<file path="config.mk">
export PLATFORM = asap7
export DESIGN_NAME = mcu_sequencer_flat
export DESIGN_NICKNAME = d
export VERILOG_FILES = /design/src/rtl/mcu_pkg.sv /design/src/rtl/mcu_sequencer_if.sv /design/src/rtl/int_sync.sv /design/src/rtl/mcu_sequencer.sv /design/src/flat_wrapper.sv
export SDC_FILE = /design/constraint.sdc
export NUM_CORES = 1
export LEC_CHECK = 0
export ABC_AREA = 1
export BUFFER_PORTS_ARGS = -buffer_cell BUFx2_ASAP7_75t_R
export CAP_MARGIN = 20
export CORE_AREA = 1.5 1.5 6 6.2
export CORNER = TC
export DETAILED_ROUTE_END_ITERATION = 7
export DIE_AREA = 0 0 7.5 7.7
export PLACE_DENSITY = 0.69
export SETUP_SLACK_MARGIN = 5.0
export SYNTH_ARGS = -nofsm -noshare
export SYNTH_HDL_FRONTEND = slang
export SYNTH_HIERARCHICAL = 1
export SYNTH_MINIMUM_KEEP_SIZE = 0
export SYNTH_SLANG_ARGS = --single-unit
</file>
<file path="constraint.sdc">
# times in ps, capacitances in fF
create_clock -name CLK -period 210 [get_ports CLK]
set_input_delay 31.5 -clock CLK [delete_from_list [all_inputs] [get_ports CLK]]
set_output_delay 31.5 -clock CLK [all_outputs]
set_load 10 [all_outputs]
</file>
<file path="src/rtl/mcu_pkg.sv">
// Shared types and constants for the MCU instruction-cycle sequencer.
// Includes the Moore decode from sequencer state to datapath control strobes.
package mcu_pkg;

    typedef enum logic [1:0] {
        INIT  = 2'b00,
        FETCH = 2'b01,
        EXEC  = 2'b10,
        INTR  = 2'b11
    } state_t;

    localparam logic [1:0] PC_MUX_FROM_IR = 2'b00;
    localparam logic [1:0] PC_MUX_VECTOR  = 2'b10;
    localparam logic [1:0] SCR_ADDR_SP_M1 = 2'b11;

    typedef struct packed {
        logic       mcu_rst;
        logic       ir_ld;
        logic       pc_inc;
        logic       exec_en;
        logic       int_pc_ld;
        logic [1:0] pc_mux_sel;
        logic       sp_decr;
        logic       scr_we;
        logic [1:0] scr_addr_sel;
        logic       scr_data_sel;
        logic       flg_shad_ld;
    } ctrl_t;

    function automatic ctrl_t decode_ctrl(input state_t st);
        ctrl_t c;
        c = '0;
        c.pc_mux_sel = PC_MUX_FROM_IR;
        case (st)
            INIT:  c.mcu_rst = 1'b1;
            FETCH: begin
                c.ir_ld  = 1'b1;
                c.pc_inc = 1'b1;
            end
            EXEC:  c.exec_en = 1'b1;
            INTR: begin
                // Interrupt entry: push PC at SP-1, shadow flags, jump to vector
                c.int_pc_ld    = 1'b1;
                c.pc_mux_sel   = PC_MUX_VECTOR;
                c.sp_decr      = 1'b1;
                c.scr_we       = 1'b1;
                c.scr_addr_sel = SCR_ADDR_SP_M1;
                c.scr_data_sel = 1'b1;
                c.flg_shad_ld  = 1'b1;
            end
            default: c.mcu_rst = 1'b1;
        endcase
        return c;
    endfunction

endpackage

</file>
<file path="src/rtl/mcu_sequencer_if.sv">
// Decoder/datapath control bundle of the sequencer.
// master = sequencer side, slave = decoder/datapath side.
interface mcu_sequencer_if;
    import mcu_pkg::*;

    logic       I_SET;
    logic       I_CLR;
    logic       MCU_RST;
    logic       IR_LD;
    logic       PC_INC;
    logic       EXEC_EN;
    logic       INT_PC_LD;
    logic [1:0] PC_MUX_SEL;
    logic       SP_DECR;
    logic       SCR_WE;
    logic [1:0] SCR_ADDR_SEL;
    logic       SCR_DATA_SEL;
    logic       FLG_SHAD_LD;
    logic       I_FLAG;
    logic       INT_PEND;
    logic [1:0] STATE;
    logic [9:0] INT_VECTOR;

    modport master (
        input  I_SET, I_CLR,
        output MCU_RST, IR_LD, PC_INC, EXEC_EN, INT_PC_LD, PC_MUX_SEL,
               SP_DECR, SCR_WE, SCR_ADDR_SEL, SCR_DATA_SEL, FLG_SHAD_LD,
               I_FLAG, INT_PEND, STATE, INT_VECTOR
    );

    modport slave (
        output I_SET, I_CLR,
        input  MCU_RST, IR_LD, PC_INC, EXEC_EN, INT_PC_LD, PC_MUX_SEL,
               SP_DECR, SCR_WE, SCR_ADDR_SEL, SCR_DATA_SEL, FLG_SHAD_LD,
               I_FLAG, INT_PEND, STATE, INT_VECTOR
    );

endinterface

</file>
<file path="src/rtl/int_sync.sv">
// Multi-flop synchronizer for the asynchronous INT line followed by a
// rising-edge detector; INT_RISE is a single-cycle pulse.
module int_sync #(
    parameter int SYNC_STAGES = 2
) (
    input  logic CLK,
    input  logic RESET_N,
    input  logic INT,
    output logic INT_RISE
);

    // Fewer than two flops is not a safe synchronizer, so clamp the depth
    localparam int N = (SYNC_STAGES < 2) ? 2 : SYNC_STAGES;

    logic [N-1:0] sync_q;
    logic         edge_q;

    always_ff @(posedge CLK or negedge RESET_N) begin
        if (!RESET_N) begin
            sync_q <= '0;
            edge_q <= 1'b0;
        end else begin
            sync_q <= {sync_q[N-2:0], INT};
            edge_q <= sync_q[N-1];
        end
    end

    assign INT_RISE = sync_q[N-1] & ~edge_q;

endmodule

</file>
<file path="src/rtl/mcu_sequencer.sv">
// INIT/FETCH/EXEC/INTR instruction-cycle sequencer with interrupt-enable flag,
// sticky pending-interrupt capture and registered Moore control outputs.
module mcu_sequencer
    import mcu_pkg::*;
#(
    parameter logic [9:0] VECTOR      = 10'h3FF,
    parameter int         SYNC_STAGES = 2
) (
    input  logic            CLK,
    input  logic            RESET_N,
    input  logic            INT,
    mcu_sequencer_if.master bus
);

    state_t state_q;
    state_t state_nxt;
    ctrl_t  ctrl_q;
    logic   i_flag_q;
    logic   int_pend_q;
    logic   int_rise;

    int_sync #(.SYNC_STAGES(SYNC_STAGES)) u_int_sync (
        .CLK      (CLK),
        .RESET_N  (RESET_N),
        .INT      (INT),
        .INT_RISE (int_rise)
    );

    always_comb begin
        state_nxt = INIT;
        case (state_q)
            INIT:    state_nxt = FETCH;
            FETCH:   state_nxt = EXEC;
            // Decision uses the enable flag as registered before this EXEC
            EXEC:    state_nxt = (int_pend_q && i_flag_q) ? INTR : FETCH;
            INTR:    state_nxt = FETCH;
            default: state_nxt = INIT;
        endcase
    end

    // Outputs are decoded from the next state so they stay aligned with STATE
    always_ff @(posedge CLK or negedge RESET_N) begin
        if (!RESET_N) begin
            state_q    <= INIT;
            ctrl_q     <= decode_ctrl(INIT);
            i_flag_q   <= 1'b0;
            int_pend_q <= 1'b0;
        end else begin
            state_q <= state_nxt;
            ctrl_q  <= decode_ctrl(state_nxt);

            if (state_q == INTR || state_nxt == INTR) begin
                i_flag_q <= 1'b0;
            end else if (state_q == EXEC) begin
                if (bus.I_CLR) begin
                    i_flag_q <= 1'b0;
                end else if (bus.I_SET) begin
                    i_flag_q <= 1'b1;
                end
            end

            // A fresh edge beats the clear on INTR exit
            if (int_rise) begin
                int_pend_q <= 1'b1;
            end else if (state_q == INTR) begin
                int_pend_q <= 1'b0;
            end
        end
    end

    assign bus.STATE        = state_q;
    assign bus.MCU_RST      = ctrl_q.mcu_rst;
    assign bus.IR_LD        = ctrl_q.ir_ld;
    assign bus.PC_INC       = ctrl_q.pc_inc;
    assign bus.EXEC_EN      = ctrl_q.exec_en;
    assign bus.INT_PC_LD    = ctrl_q.int_pc_ld;
    assign bus.PC_MUX_SEL   = ctrl_q.pc_mux_sel;
    assign bus.SP_DECR      = ctrl_q.sp_decr;
    assign bus.SCR_WE       = ctrl_q.scr_we;
    assign bus.SCR_ADDR_SEL = ctrl_q.scr_addr_sel;
    assign bus.SCR_DATA_SEL = ctrl_q.scr_data_sel;
    assign bus.FLG_SHAD_LD  = ctrl_q.flg_shad_ld;
    assign bus.I_FLAG       = i_flag_q;
    assign bus.INT_PEND     = int_pend_q;
    assign bus.INT_VECTOR   = VECTOR;

endmodule

</file>
<file path="src/flat_wrapper.sv">
// flat-port wrapper written by rule: the top's interface ports become plain ports
module mcu_sequencer_flat import mcu_pkg::*;
#(
    parameter logic [9:0] VECTOR      = 10'h3FF,
    parameter int         SYNC_STAGES = 2
)
  (CLK, RESET_N, INT, bus_I_SET, bus_I_CLR, bus_MCU_RST, bus_IR_LD, bus_PC_INC, bus_EXEC_EN, bus_INT_PC_LD, bus_PC_MUX_SEL, bus_SP_DECR, bus_SCR_WE, bus_SCR_ADDR_SEL, bus_SCR_DATA_SEL, bus_FLG_SHAD_LD, bus_I_FLAG, bus_INT_PEND, bus_STATE, bus_INT_VECTOR);
  mcu_sequencer_if bus_i ();
  input  logic CLK;
  input  logic RESET_N;
  input  logic INT;
  input wire logic [$bits(bus_i.I_SET)-1:0] bus_I_SET;
  input wire logic [$bits(bus_i.I_CLR)-1:0] bus_I_CLR;
  output wire logic [$bits(bus_i.MCU_RST)-1:0] bus_MCU_RST;
  output wire logic [$bits(bus_i.IR_LD)-1:0] bus_IR_LD;
  output wire logic [$bits(bus_i.PC_INC)-1:0] bus_PC_INC;
  output wire logic [$bits(bus_i.EXEC_EN)-1:0] bus_EXEC_EN;
  output wire logic [$bits(bus_i.INT_PC_LD)-1:0] bus_INT_PC_LD;
  output wire logic [$bits(bus_i.PC_MUX_SEL)-1:0] bus_PC_MUX_SEL;
  output wire logic [$bits(bus_i.SP_DECR)-1:0] bus_SP_DECR;
  output wire logic [$bits(bus_i.SCR_WE)-1:0] bus_SCR_WE;
  output wire logic [$bits(bus_i.SCR_ADDR_SEL)-1:0] bus_SCR_ADDR_SEL;
  output wire logic [$bits(bus_i.SCR_DATA_SEL)-1:0] bus_SCR_DATA_SEL;
  output wire logic [$bits(bus_i.FLG_SHAD_LD)-1:0] bus_FLG_SHAD_LD;
  output wire logic [$bits(bus_i.I_FLAG)-1:0] bus_I_FLAG;
  output wire logic [$bits(bus_i.INT_PEND)-1:0] bus_INT_PEND;
  output wire logic [$bits(bus_i.STATE)-1:0] bus_STATE;
  output wire logic [$bits(bus_i.INT_VECTOR)-1:0] bus_INT_VECTOR;
  assign bus_i.I_SET = bus_I_SET;
  assign bus_i.I_CLR = bus_I_CLR;
  assign bus_MCU_RST = bus_i.MCU_RST;
  assign bus_IR_LD = bus_i.IR_LD;
  assign bus_PC_INC = bus_i.PC_INC;
  assign bus_EXEC_EN = bus_i.EXEC_EN;
  assign bus_INT_PC_LD = bus_i.INT_PC_LD;
  assign bus_PC_MUX_SEL = bus_i.PC_MUX_SEL;
  assign bus_SP_DECR = bus_i.SP_DECR;
  assign bus_SCR_WE = bus_i.SCR_WE;
  assign bus_SCR_ADDR_SEL = bus_i.SCR_ADDR_SEL;
  assign bus_SCR_DATA_SEL = bus_i.SCR_DATA_SEL;
  assign bus_FLG_SHAD_LD = bus_i.FLG_SHAD_LD;
  assign bus_I_FLAG = bus_i.I_FLAG;
  assign bus_INT_PEND = bus_i.INT_PEND;
  assign bus_STATE = bus_i.STATE;
  assign bus_INT_VECTOR = bus_i.INT_VECTOR;
  mcu_sequencer #(.VECTOR(VECTOR), .SYNC_STAGES(SYNC_STAGES)) u_core (.CLK(CLK), .RESET_N(RESET_N), .INT(INT), .bus(bus_i));
endmodule
</file>
<file path="asap7_excerpts/config.mk">
# Some lines of asap7/config.mk
# A value set with ?= is a default, which the design's own settings replace.
export DONT_USE_CELLS          = *x1p*_ASAP7* *xp*_ASAP7*
export DONT_USE_CELLS          += SDF* ICG*
export PLACE_DENSITY ?= 0.60
export MIN_ROUTING_LAYER       ?= M2
export MIN_CLK_ROUTING_LAYER   ?= M4
export MAX_ROUTING_LAYER       ?= M7
</file>
<file path="asap7_excerpts/tech.lef">
# Some lines of asap7/lef/asap7_tech_1x_201209.lef
LAYER M1
  TYPE ROUTING ;
  DIRECTION VERTICAL ;
  PITCH 0.036 ;
  WIDTH 0.018 ;
END M1
LAYER M2
  TYPE ROUTING ;
  DIRECTION HORIZONTAL ;
  WIDTH 0.018 ;
  PITCH 0.045 0.036 ;
END M2
LAYER M3
  TYPE ROUTING ;
  DIRECTION VERTICAL ;
  PITCH 0.036 ;
  WIDTH 0.018 ;
END M3
LAYER M4
  TYPE ROUTING ;
  DIRECTION HORIZONTAL ;
  PITCH 0.048 ;
  WIDTH 0.024 ;
END M4
LAYER M5
  TYPE ROUTING ;
  DIRECTION VERTICAL ;
  PITCH 0.048 ;
  WIDTH 0.024 ;
END M5
LAYER M6
  TYPE ROUTING ;
  DIRECTION HORIZONTAL ;
  PITCH 0.064 ;
  WIDTH 0.032 ;
END M6
LAYER M7
  TYPE ROUTING ;
  DIRECTION VERTICAL ;
  PITCH 0.064 ;
  WIDTH 0.032 ;
  TYPE ROUTING ;
  DIRECTION VERTICAL ;
END M7
# Some lines of asap7/lef/asap7sc7p5t_28_R_1x_220121a.lef
SITE asap7sc7p5t
  CLASS CORE ;
  SIZE 0.054 BY 0.270 ;
END asap7sc7p5t
</file>
<file path="asap7_excerpts/setRC.tcl">
# Some lines of asap7/setRC.tcl
# kohm/um and fF/um, for estimates until the routed wires are extracted.
set_layer_rc -layer M2 -resistance 4.62311E-02 -capacitance 1.84542E-01
set_layer_rc -layer M3 -resistance 3.63251E-02 -capacitance 1.53955E-01
set_layer_rc -layer M4 -resistance 2.03083E-02 -capacitance 1.89434E-01
set_layer_rc -layer M5 -resistance 1.93005E-02 -capacitance 1.71593E-01
set_layer_rc -layer M6 -resistance 1.18619E-02 -capacitance 1.76146E-01
set_layer_rc -layer M7 -resistance 1.25311E-02 -capacitance 1.47030E-01
set_wire_rc -signal -resistance 3.23151E-02 -capacitance 1.73323E-01
set_wire_rc -clock -resistance 5.13971E-02 -capacitance 1.44549E-01
</file>
<file path="asap7_excerpts/cells.lib">
/* Parts of the Liberty data used for synthesis and timing (excerpt, values as in the source). It
   holds, for a selection of cell families, the type with the most instances after synthesis. Some
   cells of the worst setup path after layout are included. Some of that path's arcs have their
   delay table, with only the index points near the path's slews and loads. Units and nominal
   conditions, the same in each file, are given once. Everything else is left out. */
/* asap7/lib/NLDM/asap7sc7p5t_INVBUF_RVT_TT_nldm_220122.lib.gz */
library (asap7sc7p5t_INVBUF_RVT_TT_nldm_211120) {
  delay_model : table_lookup;
  capacitive_load_unit (1,ff);
  leakage_power_unit : "1pW";
  time_unit : "1ps";
  voltage_unit : "1V";
  input_threshold_pct_fall : 50;
  input_threshold_pct_rise : 50;
  nom_temperature : 25;
  nom_voltage : 0.7;
  output_threshold_pct_fall : 50;
  output_threshold_pct_rise : 50;
  slew_lower_threshold_pct_fall : 10;
  slew_lower_threshold_pct_rise : 10;
  slew_upper_threshold_pct_fall : 90;
  slew_upper_threshold_pct_rise : 90;
  operating_conditions (PVT_0P7V_25C) {
    process : 1;
    temperature : 25;
    voltage : 0.7;
  }
  lu_table_template (delay_template_7x7_x1) {
    variable_1 : input_net_transition;
    variable_2 : total_output_net_capacitance;
  }
  cell (BUFx2_ASAP7_75t_R) {
    area : 0.0729;
    leakage_power () {
      value : 136.426;
    }
    pin (Y) {
      direction : output;
      function : "A";
      max_capacitance : 92.16;
    }
    pin (A) {
      direction : input;
      capacitance : 0.534279;
      rise_capacitance : 0.534279;
      fall_capacitance : 0.53423;
    }
  }
  cell (BUFx3_ASAP7_75t_R) {
    area : 0.08748;
    pin (Y) {
      direction : output;
      function : "A";
      max_capacitance : 92.16;
      timing () {
        related_pin : "A";
        timing_sense : positive_unate;
        timing_type : combinational;
        cell_rise (delay_template_7x7_x1) {
          index_1 ("20, 40");
          index_2 ("2.88, 5.76, 11.52");
          values ( \
            "22.7706, 26.961, 34.7612", \
            "28.069, 32.3295, 40.228" \
          );
        }
      }
    }
    pin (A) {
      direction : input;
      capacitance : 0.62959;
      rise_capacitance : 0.62959;
      fall_capacitance : 0.629566;
    }
  }
  cell (INVx1_ASAP7_75t_R) {
    area : 0.04374;
    leakage_power () {
      value : 51.1588;
    }
    pin (Y) {
      direction : output;
      function : "!A";
      max_capacitance : 46.08;
    }
    pin (A) {
      direction : input;
      capacitance : 0.619928;
      rise_capacitance : 0.619928;
      fall_capacitance : 0.619647;
    }
  }
  cell (INVx4_ASAP7_75t_R) {
    area : 0.08748;
    pin (Y) {
      direction : output;
      function : "!A";
      max_capacitance : 184.32;
      timing () {
        related_pin : "A";
        timing_sense : negative_unate;
        timing_type : combinational;
        cell_rise (delay_template_7x7_x1) {
          index_1 ("20, 40, 80");
          index_2 ("2.88, 5.76");
          values ( \
            "11.1416, 14.9496", \
            "14.9641, 20.2065", \
            "20.1329, 27.3178" \
          );
        }
      }
    }
    pin (A) {
      direction : input;
      capacitance : 2.33645;
      rise_capacitance : 2.3361;
      fall_capacitance : 2.33645;
    }
  }
}
/* asap7/lib/NLDM/asap7sc7p5t_SEQ_RVT_TT_nldm_220123.lib */
library (asap7sc7p5t_SEQ_RVT_TT_nldm_220123) {
  lu_table_template (delay_template_7x7) {
    variable_1 : input_net_transition;
    variable_2 : total_output_net_capacitance;
  }
  cell (DFFASRHQNx1_ASAP7_75t_R) {
    area : 0.37908;
    leakage_power () {
      value : 288.555;
    }
    pin (QN) {
      direction : output;
      function : "IQN";
      max_capacitance : 46.08;
      timing () {
        related_pin : "CLK";
        timing_sense : non_unate;
        timing_type : rising_edge;
        cell_fall (delay_template_7x7) {
          index_1 ("20, 40, 80");
          index_2 ("2.88, 5.76");
          values ( \
            "72.3062, 85.7377", \
            "77.9739, 91.4094", \
            "86.1947, 99.6339" \
          );
        }
      }
    }
    pin (CLK) {
      direction : input;
      capacitance : 0.462899;
      rise_capacitance : 0.462899;
      fall_capacitance : 0.461096;
    }
    pin (D) {
      direction : input;
      capacitance : 0.561679;
      rise_capacitance : 0.561679;
      fall_capacitance : 0.558755;
    }
    pin (RESETN) {
      direction : input;
      capacitance : 0.73979;
      rise_capacitance : 0.73979;
      fall_capacitance : 0.737324;
    }
    pin (SETN) {
      direction : input;
      capacitance : 1.07945;
      rise_capacitance : 1.07724;
      fall_capacitance : 1.07945;
    }
    ff (IQN,IQNN) {
      clear : "!SETN";
      clocked_on : "CLK";
      next_state : "!D";
      preset : "!RESETN";
    }
  }
}
/* asap7/lib/NLDM/asap7sc7p5t_SIMPLE_RVT_TT_nldm_211120.lib.gz */
library (asap7sc7p5t_SIMPLE_RVT_TT_nldm_211120) {
  cell (NOR2x2_ASAP7_75t_R) {
    area : 0.1458;
    leakage_power () {
      value : 164.126;
    }
    pin (Y) {
      direction : output;
      function : "(!A * !B)";
      max_capacitance : 92.16;
    }
    pin (A) {
      direction : input;
      capacitance : 1.93079;
      rise_capacitance : 1.86264;
      fall_capacitance : 1.93079;
    }
    pin (B) {
      direction : input;
      capacitance : 2.05083;
      rise_capacitance : 2.05083;
      fall_capacitance : 2.04352;
    }
  }
}
</file>
Cells and area after synthesis, for the excerpt's cell types --
Cells by type:
- BUFx2 | number 19, area 1.385 µm²
- DFFASRHQNx1 | number 11, area 4.170 µm²
- INVx1 | number 9, area 0.394 µm²
- NOR2x2 | number 2, area 0.292 µm²
- INVx4 | number 2, area 0.175 µm²
- other types (11) | number 15, area 1.268 µm²
- all cells | number 58, area 7.684 µm²

Slew, load and delay along the final worst setup path --
Extracted parasitics: loads include the wires, and delays are computed at the effective capacitance, not at the whole load.
Launch: kind register to output, clock arrival at the launching flip-flop 39.5 ps
Arcs:
- DFFASRHQNx1 | pins CLK to QN, edge in and out rise to fall, wire delay to the input 0.0 ps, slew at the input 20.3 ps, load capacitance 3.29 fF, cell delay 74.1 ps
- INVx4 | pins A to Y, edge in and out fall to rise, wire delay to the input 0.5 ps, slew at the input 41.8 ps, load capacitance 5.16 fF, cell delay 19.3 ps
- BUFx3 | pins A to Y, edge in and out rise to rise, wire delay to the input 0.2 ps, slew at the input 22.8 ps, load capacitance 10.14 fF, cell delay 33.0 ps
End of the path: arrival 167.8 ps, data required time 178.5 ps, setup slack 10.7 ps

==> run metrics <==
wire length per cell about 1.2 um; initial core utilization 0.3969; setup TNS 0 ps; fin nets 93; Worst Path Max Fanout 4; Detailed Route WL approximately 140 um; Final ANT Viol Nets 0; first-pass GRT wire length 214 um; PwrDens ~33000 nW/um^2; I/O pin count 32; worst hold margin 3.902 ps; Num Clock Sinks 11; GRT Util Overall 0.03130; clock power share 0.116; Seq/Total Area, Yosys 0.5427; DRC errors left 0; share of power burned in registers 0.238; CTS root buf BUFx2; die height just under 8 um; Critical Path RT about 180 ps; vias per cell 3.874; gr ovfl total 0; 1st-pass router iterations 3; unrepaired setup endpoints after global routing false; number of global-route vias before repair a little under 500; Comb power frac 0.646; synth top area cells DFFASRHQNx1, BUFx2, INVx1; LEAKAGE just over 7 nW; Yosys reg bits 11; Buffers on Ports 20; post-route cell area just over 10 sq um; sw frac 0.5801; status complete, no violations; max-cap viol count 0; CTS Buf Count 3; htree depth 1; Synth cell types 16; Clock Pin Slew Worst Setup and Hold Paths 20 ps; Tmin final between 150 and 200 ps; WS Path Type reg2out; worst vdd ir 0.009792 V; share of cells above drive strength 1 0.4368; DIE WIDTH roughly 7.5 um; core box area 19.36 sq um; hpwl dp around 120 um; Hold Path Class in2async; routability cong. between 0.4 and 0.5; period utilisation layout 0.9493; Clock Latency Late Sink approximately 40 ps; die area 57.75 sq um; YS warnings 34; Cell Area, Synth slightly below 8 sq um; Avg Cell Area, Syn between 0.1 and 0.15 sq um; Crit. End Element output pin; switching power roughly 200 uW; Int Pwr roughly 140 uW; Inserted Diodes 0; via count roughly 460; Hold Vio Cnt, Final 0; CTS tree built; Area Growth Syn to Fin 34.72%; Iter 0 DRT Violations 4; Syn Inst Count just under 60; Final Util 0.5346; Placement Cell Area about 9.6 sq um; Pins Over Slew Limit 0; final setup fails 0; share of the synthesized area in the top cell type 0.5427; WP data arrival ~170 ps; area leader, netlist DFFASRHQNx1; Worst Clk Skew between 2 and 2.5 ps; CP startpoint kind flop; clock buffer depth 2; max frequency 5.016 GHz; Rows 16; largest net degree at the start of global routing 12; max-slew headroom at the worst pin 0.8406; Slew @ Worst Pin 50.99 ps; FILL cells 100
through the flow:
step	setup slack, ps	total power, mW	instances
6_report	10.65	0.3366	119
5_1_grt	5.065	0.3473	119
4_1_cts	2.685	0.3283	119
3_5_place_dp	36.55	0.2860	111
3_3_place_gp	38.68	0.2850	111
2_1_floorplan	6.354	0.2663	78
repair_timing:
| item | CTS | global route |
|---|---|---|
| pin swaps | 0 | 0 |
| hold buffers | 2 | 0 |
| gates resized for setup | 0 | 12 |
| endpoints found under the hold margin | 12 | 0 |
| endpoints found under the setup margin | 2 | 11 |
| setup buffers | 2 | 0 |
synthesized netlist by cell type:
library cell  number
NOR2x1             2
AO21x2             1
AOI211x1           1
INVx4              2
AND2x2             1
NOR2x2             2
BUFx2             19
TIEHIx1            2
TIELOx1            1
INVx1              9
DFFASRHQNx1       11
INVx3              1
INVx2              2
NAND2x1            1
AOI21x1            2
AO21x1             1
cell families after synthesis:
group,share of synthesized area
AND/OR/NAND/NOR,0.08349
AO/OA/AOI/OAI,0.07780
flip-flops,0.5427
other,0.01708
buffers and inverters,0.2789
sequential cells by signal, summed over array words and instances (netlist names):
register	cells
u_core/bus.EXEC_EN	1
u_core/u_int_sync/edge_q	1
u_core/bus.I_FLAG	1
u_core/bus.STATE	2
u_core/bus.IR_LD	1
u_core/bus.MCU_RST	1
u_core/bus.SCR_ADDR_SEL	1
u_core/bus.INT_PEND	1
u_core/u_int_sync/sync_q	2
layout make-up:
| type | instances | area [sq um] | share of cell area |
|---|---|---|---|
| flip-flops and latches | 11 | 4.170 | 0.4028 |
| repair buffers | 24 | 1.939 | 0.1873 |
| multi-input cells | 11 | 1.239 | 0.1197 |
| tie cells | 23 | 1.006 | 0.09718 |
| well taps | 32 | 0.9331 | 0.09014 |
| inverters | 14 | 0.7727 | 0.07465 |
| clock buffers | 4 | 0.2916 | 0.02817 |
power groups by stage:
| stage | Clock [mW] | Sequential (mW) | Combinational [mW] |
|---|---|---|---|
| finish | 0.0392 | 0.0801 | 0.217 |
| detailed placement | 0 | 0.0827 | 0.203 |
| CTS | 0.0398 | 0.0795 | 0.209 |
| global route | 0.0427 | 0.0811 | 0.224 |
| global placement | 0 | 0.0828 | 0.202 |
| floorplan | 0 | 0.0817 | 0.185 |
worst max-delay path, stage by stage, from the launching register on:
cell         delay, ps
DFFASRHQNx1         74
INVx4               19
BUFx3               33
worst paths after layout:
| kind | cells past startpoint | from | slack [ps] | end |
|---|---|---|---|---|
| worst max-delay path | 2 | u_core/bus.STATE[1]$_DFF_PN0_ | 11 | bus_STATE[1] |
| worst min-delay path | 2 | RESET_N | 4 | u_core/u_int_sync/sync_q[0]$_DFF_PN0_ |
| worst max register to register | 4 | u_core/bus.STATE[1]$_DFF_PN0_ | 39 | u_core/bus.IR_LD$_DFF_PN0_ |
| worst min register to register | 1 | u_core/u_int_sync/sync_q[0]$_DFF_PN0_ | 47 | u_core/u_int_sync/sync_q[1]$_DFF_PN0_ |
| max in group asynchronous | 2 | RESET_N | 170 | u_core/bus.MCU_RST$_DFF_PN1_ |
| min in group CLK | 2 | INT | 8 | u_core/u_int_sync/sync_q[0]$_DFF_PN0_ |
layout by cell type, fill, tap and decap left out:
cell         netlist  final
AO21x1             1      1
BUFx2             19     15
INVx2              2      3
NAND2x1            1      1
DFFASRHQNx1       11     11
AND2x2             1      1
TIELOx1            1      2
AOI21x1            2      2
AOI211x1           1      1
TIEHIx1            2     21
BUFx3              0     13
NOR2x2             2      2
INVx4              2      2
INVx1              9      8
INVx3              1      1
NOR2x1             2      2
AO21x2             1      1
routing by layer:
metal	up-vias	global-route usage	wire, um
M7	-	0	0
M6	0	0	0
M5	0	0.02430	13
M4	18	0.02047	17
M3	39	0.05586	61
M2	226	0.05531	47
M1	178	-	-
No activity file was read; power rests on OpenSTA's default activity.
